===== config.mk =====
export PLATFORM = ihp-sg13g2
export DESIGN_NAME = fifo_stream_reader_flat
export DESIGN_NICKNAME = d
export VERILOG_FILES = /design/src/rtl/fifo_stream_reader_if.sv /design/src/rtl/fifo_stream_reader.sv /design/src/flat_wrapper.sv
export SDC_FILE = /design/constraint.sdc
export NUM_CORES = 1
export LEC_CHECK = 0
export BUFFER_PORTS_ARGS = -buffer_cell sg13g2_buf_2
export CORE_MARGIN = 22
export CORE_UTILIZATION = 40
export CTS_CLUSTER_SIZE = 7
export DETAILED_ROUTE_END_ITERATION = 10
export HOLD_SLACK_MARGIN = 0.05
export PLACE_DENSITY = 0.66
export REMOVE_ABC_BUFFERS = 1
export SLEW_MARGIN = 15
export SYNTH_ARGS = -nofsm -noshare
export SYNTH_HDL_FRONTEND = slang
export SYNTH_SLANG_ARGS = --single-unit
export TNS_END_PERCENT = 1

===== constraint.sdc =====
create_clock -name i_clk -period 1.2 [get_ports i_clk]
set_input_delay 0.12 -clock i_clk [delete_from_list [all_inputs] [get_ports i_clk]]
set_output_delay 0.12 -clock i_clk [all_outputs]
set_load 0.1 [all_outputs]

===== src/rtl/fifo_stream_reader_if.sv =====
// FIFO read port plus valid/ready stream for fifo_stream_reader.
// master = the drain engine, slave = FIFO/consumer environment.
interface fifo_stream_reader_if #(
   parameter int unsigned D_WIDTH = 48
);
   logic               i_fifo_empty;
   logic [D_WIDTH-1:0] i_fifo_data;
   logic               o_fifo_rd_en;
   logic               o_m_valid;
   logic               i_m_ready;
   logic [D_WIDTH-1:0] o_m_data;
   logic               o_m_last;

   modport master (
      input  i_fifo_empty, i_fifo_data, i_m_ready,
      output o_fifo_rd_en, o_m_valid, o_m_data, o_m_last
   );

   modport slave (
      output i_fifo_empty, i_fifo_data, i_m_ready,
      input  o_fifo_rd_en, o_m_valid, o_m_data, o_m_last
   );
endinterface


===== src/rtl/fifo_stream_reader.sv =====
// Drains a 1-cycle-latency FIFO read port into a valid/ready stream via a 3-entry skid buffer.
// Define FIFO_RD_LAST_EN to build the PKT_LEN beat counter driving o_m_last.
module fifo_stream_reader #(
   parameter int unsigned D_WIDTH = 48,
   parameter int unsigned PKT_LEN = 16
) (
   input  logic                 i_clk,
   input  logic                 i_rst_n,
   fifo_stream_reader_if.master bus,
   output logic [1:0]           o_buf_cnt
);
   localparam int unsigned DEPTH = 3;
   localparam int unsigned IDX_W = 2;
   localparam int unsigned CNT_W = 3;

   if (PKT_LEN < 2 || PKT_LEN > 65535) begin : g_bad_pkt_len
      $error("fifo_stream_reader: PKT_LEN must be within 2..65535");
   end

   logic [D_WIDTH-1:0] buf_q [0:DEPTH-1];
   logic [IDX_W-1:0]   wr_idx;
   logic [IDX_W-1:0]   rd_idx;
   logic [1:0]         buf_cnt;
   logic               inflight;
   logic [CNT_W-1:0]   occ_c;
   logic               pop_c;
   logic               xfer_c;

   function automatic logic [IDX_W-1:0] idx_inc(input logic [IDX_W-1:0] idx);
      return (idx == IDX_W'(DEPTH - 1)) ? '0 : idx + IDX_W'(1);
   endfunction

   // Pop decision uses only registered occupancy, so i_m_ready never reaches o_fifo_rd_en.
   always_comb begin
      occ_c  = CNT_W'(buf_cnt) + CNT_W'(inflight);
      pop_c  = i_rst_n & ~bus.i_fifo_empty & (occ_c < CNT_W'(DEPTH));
      xfer_c = (buf_cnt != 2'd0) & bus.i_m_ready;
   end

   always_ff @(posedge i_clk or negedge i_rst_n) begin
      if (!i_rst_n) begin
         buf_cnt  <= '0;
         inflight <= 1'b0;
         wr_idx   <= '0;
         rd_idx   <= '0;
      end else begin
         inflight <= pop_c;
         if (inflight) wr_idx <= idx_inc(wr_idx);
         if (xfer_c)   rd_idx <= idx_inc(rd_idx);
         buf_cnt <= 2'(CNT_W'(buf_cnt) + CNT_W'(inflight) - CNT_W'(xfer_c));
      end
   end

   // Storage is reset so o_m_data reads 0 while held in reset.
   always_ff @(posedge i_clk or negedge i_rst_n) begin
      if (!i_rst_n) begin
         for (int i = 0; i < int'(DEPTH); i++) buf_q[i] <= '0;
      end else if (inflight) begin
         buf_q[wr_idx] <= bus.i_fifo_data;
      end
   end

   assign bus.o_fifo_rd_en = pop_c;
   assign bus.o_m_valid    = (buf_cnt != 2'd0);
   assign bus.o_m_data     = buf_q[rd_idx];
   assign o_buf_cnt        = buf_cnt;

`ifdef FIFO_RD_LAST_EN
   logic [15:0] beat_cnt;
   logic        last_c;

   assign last_c = (buf_cnt != 2'd0) & (beat_cnt == 16'(PKT_LEN - 1));

   always_ff @(posedge i_clk or negedge i_rst_n) begin
      if (!i_rst_n) begin
         beat_cnt <= '0;
      end else if (xfer_c) begin
         beat_cnt <= last_c ? 16'd0 : beat_cnt + 16'd1;
      end
   end

   assign bus.o_m_last = last_c;
`else
   assign bus.o_m_last = 1'b0;
`endif

endmodule


===== src/flat_wrapper.sv =====
// flat-port wrapper written by rule: the top's interface ports become plain ports
module fifo_stream_reader_flat 
#(
   parameter int unsigned D_WIDTH = 48,
   parameter int unsigned PKT_LEN = 16
)
  (i_clk, i_rst_n, o_buf_cnt, bus_i_fifo_empty, bus_i_fifo_data, bus_i_m_ready, bus_o_fifo_rd_en, bus_o_m_valid, bus_o_m_data, bus_o_m_last);
  fifo_stream_reader_if #(.D_WIDTH(D_WIDTH)) bus_i ();
  input  logic i_clk;
  input  logic i_rst_n;
  output logic [1:0] o_buf_cnt;
  input wire logic [$bits(bus_i.i_fifo_empty)-1:0] bus_i_fifo_empty;
  input wire logic [$bits(bus_i.i_fifo_data)-1:0] bus_i_fifo_data;
  input wire logic [$bits(bus_i.i_m_ready)-1:0] bus_i_m_ready;
  output wire logic [$bits(bus_i.o_fifo_rd_en)-1:0] bus_o_fifo_rd_en;
  output wire logic [$bits(bus_i.o_m_valid)-1:0] bus_o_m_valid;
  output wire logic [$bits(bus_i.o_m_data)-1:0] bus_o_m_data;
  output wire logic [$bits(bus_i.o_m_last)-1:0] bus_o_m_last;
  assign bus_i.i_fifo_empty = bus_i_fifo_empty;
  assign bus_i.i_fifo_data = bus_i_fifo_data;
  assign bus_i.i_m_ready = bus_i_m_ready;
  assign bus_o_fifo_rd_en = bus_i.o_fifo_rd_en;
  assign bus_o_m_valid = bus_i.o_m_valid;
  assign bus_o_m_data = bus_i.o_m_data;
  assign bus_o_m_last = bus_i.o_m_last;
  fifo_stream_reader #(.D_WIDTH(D_WIDTH), .PKT_LEN(PKT_LEN)) u_core (.i_clk(i_clk), .i_rst_n(i_rst_n), .bus(bus_i), .o_buf_cnt(o_buf_cnt));
endmodule

==> flow_results.org, run 1 <==
** Timing
- Final setup vio count :: 48
- For the final database, setup skew stands at 0.00570 ns.
- At the pin with the least slew margin, the transition time is about 0.26 ns.
- After layout, the worst setup slack is -0.230 ns.
- Static timing analysis puts the maximum clock frequency at 699 MHz.
- Max-fanout violation count :: 1
- The final-report hold violation count came to 0.
- Max Transition Viols Final :: 0
- RSZ-0062 raised after global routing :: true
- Fin crit period :: 1.43 ns
- Max-slew headroom at the worst pin :: 89.6%
- Post-route clock period utilization :: 119%

** Placement
- Cells after DPL :: 718
- DPL Wire Length :: 18.4 mm
- At the end of routability-driven placement, the weighted congestion stood at roughly 0.52.
- Number of buffers added on ports :: 103
- Before CTS, the worst setup slack after placement is 0.0541 ns.

** Routing
- The routed layout has 4974 vias.
- Using the TritonRoute via totals, the vias-per-cell ratio works out to 5.98.
- After detailed routing, the average wire length per cell comes to 30.4 µm.
- For this run, the detailed router's first-pass iteration total came to 4.
- DRC viols :: 0
- Iter 0 DRT Violations :: ~190
- The count of nets left with antenna violations once routing finished came out at 0.
- Total wire length :: around 25 mm

** Floorplan
- The die covers roughly 50000 µm².
- The region available for standard cell placement spans approximately 30000 µm².
- The floorplan step set the die width to 221 µm.
- During tapcell insertion the tool placed 0 well taps.
- Row generation in the floorplan step produced 46 rows.
- roughly 110 I/O pins were placed.
- For this configuration, the core starts out at a cell density of 40.8%.
- The floorplan step set the die height to 221 µm.

** Clock network
- In this run the number of H-tree levels came out at 5.
- Clock latency reported for the late side of the worst-skew pair :: approximately 0.37 ns
- Clock-pin slew was measured on the worst setup and hold paths at 0.03 ns.
- Clock tree synthesis inserted a total of just under 50 buffers.
- The clock drives 151 sinks.
- The clock passes through at most 3 buffers.
- TritonCTS clock tree :: done
- Buffer type at the clock tree root :: buf_8

** Global routing
- Global routing consumed, over all layers together, 7.01% of the routing resources.
- Total congestion overflow :: 0
- The via count of the first global-routing pass came to around 5600.
- The number of antenna violations at the first check in global routing was 0.
- The first global-routing pass estimated 39.1 mm of wire.
- Maximum number of pins on one net before global-route repair :: 17

** Worst setup path
- Data arrival, critical path :: 1.31 ns
- Worst Setup Path Type :: flop to primary output
- Broken down by cell family, the worst path's largest delay share belongs to buffers and inverters.
- In this run the critical register-to-register path is captured at u_core.buf_q[138]$_DFFE_PN0P_.
- Data on the critical path is required at its endpoint by 1.08 ns.
- Following the worst setup path forward leads to its endpoint at bus_o_m_data[4].
- Critical Path Stages :: 7
- Tracing the worst setup path back leads to its startpoint at u_core.rd_idx[0]$_DFFE_PN0P_.
- In this run the register-to-register setup slack is 0.08 ns.
- Crit Path Max Fanout :: 8
- For this run, the slowest stage of the critical path takes 0.21 ns.
- Counting cells, the worst reg-to-reg path comes to 5.
- Cell with the largest stage delay on the worst path :: dfrbpq_2
- Critical path buffers and inverters :: 4
- Cell chain of the critical path :: buf_8, buf_16, buf_16, nor2b_1, a21oi_1, o21ai_1, buf_16
- The worst register-to-register path begins at u_core.inflight$_DFF_PN0_.
- The most numerous cell type found on the critical path is buf_16.
- The worst setup path is launched from a flop.
- The worst setup path is captured at a primary output.

** Synthesis
- Syn Inst Count :: 557
- In this run the biggest area consumer among cell types represents 59.0% of the synthesized area.
- Sequential cells were found to cover 59.0% of the synthesized design area.
- The most common cell in the synthesized netlist is dfrbpq_1.
- After synthesis, the netlist uses 24 different library cells.
- For this run, the number of Yosys warnings is 1.
- In the post-synthesis netlist, the biggest area contributors are dfrbpq_1 59%, mux2_1 21%, o21ai_1 3.8%, nor2b_1 3.7%, a21oi_1 3.5%.
- The commonest cells after synthesis are 151 x dfrbpq_1, 144 x mux2_1, 52 x o21ai_1.
- Count of state elements after synthesis :: 151
- Primary FF master, synth :: dfrbpq_1
- Post-Syn Area per Cell :: 22.5 µm²
- Summed instance area of the synthesized netlist :: 12500 µm²
- dfrbpq_1 takes more of the synthesized area than any other cell.

** Status
- The final reports fail on fanout limit, setup timing.
- Result of the run :: finished with violations

** Min path
- In this run the worst hold path is classified as input port to async pin.

** Layout
- Layout overhead on the synthesized area :: 46.5%
- The finished layout holds about 830 standard cells, fillers aside.
- Final standard cell utilization of the core :: 59.8%
- Number of fillers in the final layout :: around 1400
- Count of antenna diodes in the layout :: 0
- Share of cells above drive strength 1 :: 28.4%
- For this run, the post-layout net count is between 800 and 900.

** Job
- Across the run, the number of max-cap violations was 0.
-- routing by layer --
metal | wire, µm | up-vias | global-route usage (%)
Metal5 | 14 | - | 0
Metal4 | 76 | 2 | 0
Metal3 | 11300 | 26 | 11.5
Metal2 | 13800 | 2335 | 17.1
Metal1 | - | 2611 | -
-- flip-flops by register name (all words and copies together), names as in the netlist --
signal            cells
u_core.buf_q        144
u_core.o_buf_cnt      2
u_core.rd_idx         2
u_core.wr_idx         2
u_core.inflight       1
-- logic make-up (layout without fill, tap and decap cells) --
kind of cell	count (synthesis)	in the layout	synth area share [%]
DFF	151	151	59.0
muxes	144	144	20.9
and+or+nand+nor	112	112	7.52
AOI/OAI and AO/OA	104	104	7.63
buffers and inverters	44	319	4.79
other	1	1	0.0579
xor gates and xnor gates	1	1	0.116
-- worst reg2reg max path: cells and delay by family (launching register included) --
| kind | cells | stage delay (ns) |
|---|---|---|
| buffers and inverters | 2 | 0.34 |
| DFF | 1 | 0.19 |
| muxes | 1 | 0.20 |
| and+or+nand+nor | 2 | 0.27 |
-- how the worst min path moves through the flow --
| stage | end | cells after the start |
|---|---|---|
| 6_report | u_core.buf_q[26]$_DFFE_PN0P_ | 2 |
| 5_1_grt | u_core.buf_q[26]$_DFFE_PN0P_ | 2 |
| 4_1_cts | u_core.buf_q[26]$_DFFE_PN0P_ | 2 |
| 3_5_place_dp | u_core.buf_q[125]$_DFFE_PN0P_ | 1 |
| 3_3_place_gp | u_core.buf_q[123]$_DFFE_PN0P_ | 1 |
| 2_1_floorplan | u_core.buf_q[0]$_DFFE_PN0P_ | 0 |
-- final cells by class --
class	instances	area (µm²)	area share, %
clock buffer	49	1500	8.19
clock inverter	9	49.0	0.267
inverter	2	10.9	0.0593
multi-input combinational	361	4590	25.0
sequential	151	7400	40.3
tie	1	7.26	0.0395
timing repair buffer	259	4790	26.1
-- cell usage in the layout, fill, tap and decap left out --
cell / n
a21o_1: 2
buf_8: 51
a221oi_1: 1
nor3_1: 1
o21ai_1: 52
and2_2: 1
nor2b_1: 46
nand3b_1: 1
dfrbpq_1: 149
and2_1: 1
nor2_1: 1
buf_2: 87
tielo: 1
dlygate4sd3_1: 50
buf_1: 44
a21oi_1: 44
a21oi_2: 5
mux2_1: 144
inv_1: 11
nand2b_1: 2
nand2_2: 6
xnor2_1: 1
dfrbpq_2: 2
nand2_1: 44
buf_16: 67
nor2b_2: 8
buf_4: 9
or2_1: 1
-- what timing repair did --
action,CTS,global route
setup buffers,4,2
pin swaps,5,9
setup endpoints to repair,48,49
endpoints found under the hold margin,148,0
resized for setup,29,27
cloned,0,0
hold buffers,50,0
-- per-stage QoR --
stage	TNS [ns]	cell area [µm²]	hold WS, ns
6_report	-9.41	18400	0.0954
5_1_grt	-14.13	18400	0.0893
4_1_cts	-10.41	18200	0.0918
3_5_place_dp	0	15600	0.307
3_3_place_gp	0	15600	0.306
2_1_floorplan	-129.18	11900	0.217
Power of run 1 is not shown: default switching activity piles up to over one toggle a cycle in this logic, so the estimate is an artifact.
==> run 2: changes to the inputs <==
--- a/config.mk
+++ b/config.mk
@@ -12,7 +12,6 @@
 export DETAILED_ROUTE_END_ITERATION = 10
 export HOLD_SLACK_MARGIN = 0.05
 export PLACE_DENSITY = 0.66
-export REMOVE_ABC_BUFFERS = 1
 export SLEW_MARGIN = 15
 export SYNTH_ARGS = -nofsm -noshare
 export SYNTH_HDL_FRONTEND = slang
==> flow_results.org, run 2 (same netlist as run 1, synthesis figures left out) <==
** Status
- The run finished, with violations left.
- The final reports fail on fanout limit, setup timing.

** Floorplan
- The floorplan has 46 rows.
- Die Area :: 48800 µm²
- The floorplan step set the die width to around 220 µm.
- Once the floorplan was initialized, standard cells occupied 40.8% of the core.
- During I/O placement, the number of pins put on the boundary was 105.
- In this run the standard cell core region covers just over 30000 µm².
- Tapcell Cnt :: 0
- Measured along the y axis, the die boundary spans 221 µm.

** Layout
- The repair_antennas step left the layout with diodes totalling 0.
- Fill cells in the final layout number 1392.
- Nets@finish :: ~870
- Top register by number of flip-flops :: u_core.buf_q
- Flip-flop count of the largest register after layout :: 144
- Layout overhead on the synthesized area :: 47.3%
- Design area :: around 18000 µm²
- Cells with a size suffix above 1 make up 30.2% of the layout.
- Measured on the finished design, the core utilization comes to 60.1%.
- The library cell used most frequently in the layout, excluding fill and tap cells, is dfrbpq_1.
- Leading cell types in the layout, fill and taps excluded :: 148 x dfrbpq_1, 144 x mux2_1, 80 x buf_2

** Routing
- Post-route antenna net violation count :: 0
- DRC viols :: 0
- Iter 0 DRT Violations :: between 150 and 200
- DR WL/cell :: 31.0 µm
- Number of iterations in the first detailed-routing pass :: 4
- Total vias in the final route :: between 4000 and 5000
- Average via count per standard cell :: 6.04
- After detailed routing, the total wire length is 25.5 mm.

** Timing
- Setup violations remaining at the end of the flow were counted as 48.
- Across all setup checks in the final design, the least slack found is -0.226 ns.
- Hold is met by 0.122 ns.
- The final-report hold violation count came to 0.
- Derived from the worst setup path, the maximum achievable clock frequency is between 700 and 800 MHz.
- Accumulated negative setup slack :: -9.35 ns
- Of the available clock period, the critical path in the final layout requires 119%.
- RSZ-0062 raised after global routing :: true
- Setup skew after layout :: 0.00430 ns
- Max-slew headroom at the worst pin :: just under 90%
- The number of max-fanout violations in the final report came to 1.
- The final count of pins violating max slew came to 0.
- After layout, the minimum clock period comes to 1.43 ns.
- For the pin with the worst max-slew slack, the measured transition is 0.291 ns.

** Worst setup path
- The slowest stage of the critical path belongs to the cell dfrbpq_2.
- Data arrival, critical path :: roughly 1.3 ns
- Following the worst setup path forward leads to its endpoint at bus_o_m_data[38].
- The critical path is of the flop to primary output type.
- Crit Path Max Fanout :: 8
- The cell that appears most often on the critical path is buf_8.
- Worst reg2reg path startpoint :: u_core.inflight$_DFF_PN0_
- Reg-to-reg setup timing slack :: ~0.12 ns
- Critical path required time :: 1.08 ns
- Cell chain of the critical path :: buf_8, nor2b_2, buf_8, buf_8, nand2_1, o21ai_1, buf_16
- FF-to-FF End :: u_core.buf_q[108]$_DFFE_PN0P_
- Critical Path Sink Type :: primary output
- For the worst flop-to-flop path, the logic depth is 4.
- On the worst path, the slowest cell contributes a delay of 0.19 ns.
- Launching element of the worst setup path :: u_core.rd_idx[0]$_DFFE_PN0P_
- STA classifies the critical path startpoint as a flop.

** Global routing
- The number of antenna violations at the first check in global routing was 0.
- Global routing used 7.12% of the available tracks across all layers.
- Maximum number of pins on one net before global-route repair :: 17
- Vias in the first global route :: about 5600
- The first global-routing pass estimated ~40 mm of wire.
- Total congestion overflow :: 0

** Placement
- After detailed placement, the total cell area comes to around 16000 µm².
- During placement, the flow inserted port buffers numbering 103.
- DPL Wire Length :: 18.8 mm
- Global placer's final weighted congestion :: 0.520

** Clock network
- Register clock-pin slew on the reported worst setup and hold paths :: 0.03 ns
- Deepest clock path buffer count :: 3
- The cell sitting at the root of the clock tree is a buf_8.
- The clock reaches the later pin of the worst-skew pair after 0.37 ns.
- Inserted Clock Buffers :: 49
- Clk sinks :: 151
- TritonCTS built the clock tree.
- H-tree lvl count :: 5

** Job
- Max-cap violations in this run came to 0.

** Synthesis
- Post-Syn Nets :: 609

** Min path
- In this run the worst hold path is classified as input port to flop.
- The worst hold path was traced through 3 stages.
[run 2: worst min-delay path by stage]
stage,start,endpoint,slack [ns]
final,i_rst_n,u_core.inflight$_DFF_PN0_,0.12
after global routing,i_rst_n,u_core.inflight$_DFF_PN0_,0.11
after floorplan,i_rst_n,u_core.buf_q[0]$_DFFE_PN0P_,0.22
after CTS,i_rst_n,u_core.inflight$_DFF_PN0_,0.10
after detailed placement,u_core.buf_q[122]$_DFFE_PN0P_,u_core.buf_q[122]$_DFFE_PN0P_,0.31
after global placement,u_core.buf_q[126]$_DFFE_PN0P_,u_core.buf_q[126]$_DFFE_PN0P_,0.31
[run 2: layout make-up]
type                    instances  area (µm²)  area share [%]
flip-flops and latches        151        7400            40.1
repair buffers                249        4840            26.2
multi-input cells             361        4640            25.1
clock buffers                  49        1500            8.15
clock inverters                 9        49.0           0.265
inverters                       2        10.9          0.0590
tie cells                       1        7.26          0.0393
[run 2: worst max-delay path, delay by kind of cell (launching register included)]
kind | cells | cell delay (ns)
flip-flops | 1 | 0.19
AND/OR/NAND/NOR | 2 | 0.16
buffers and inverters | 4 | 0.47
AO/OA/AOI/OAI | 1 | 0.11
[run 2: timing repair]
action	4_1_cts	5_1_grt
gates cloned	0	0
setup buffers	1	3
hold endpoints to repair	149	0
pin swaps	18	10
resized for setup	34	22
setup endpoints to repair	49	49
hold buffers	50	0
[run 2: routing by layer]
layer | vias to the layer above | global-route usage (%) | routed length (µm)
Metal1 | 2579 | - | -
Metal2 | 2341 | 17.5 | 13700
Metal3 | 41 | 11.5 | 11500
Metal4 | 0 | 0.0730 | 301
Metal5 | - | 0 | 0
[run 2: stage by stage]
stage	cells	setup slack, ns
2_1_floorplan	557	-0.122
3_3_place_gp	707	0.118
3_5_place_dp	710	0.0136
4_1_cts	819	-0.250
5_1_grt	822	-0.329
6_report	822	-0.226
Power of run 2 is left out for the same reason.
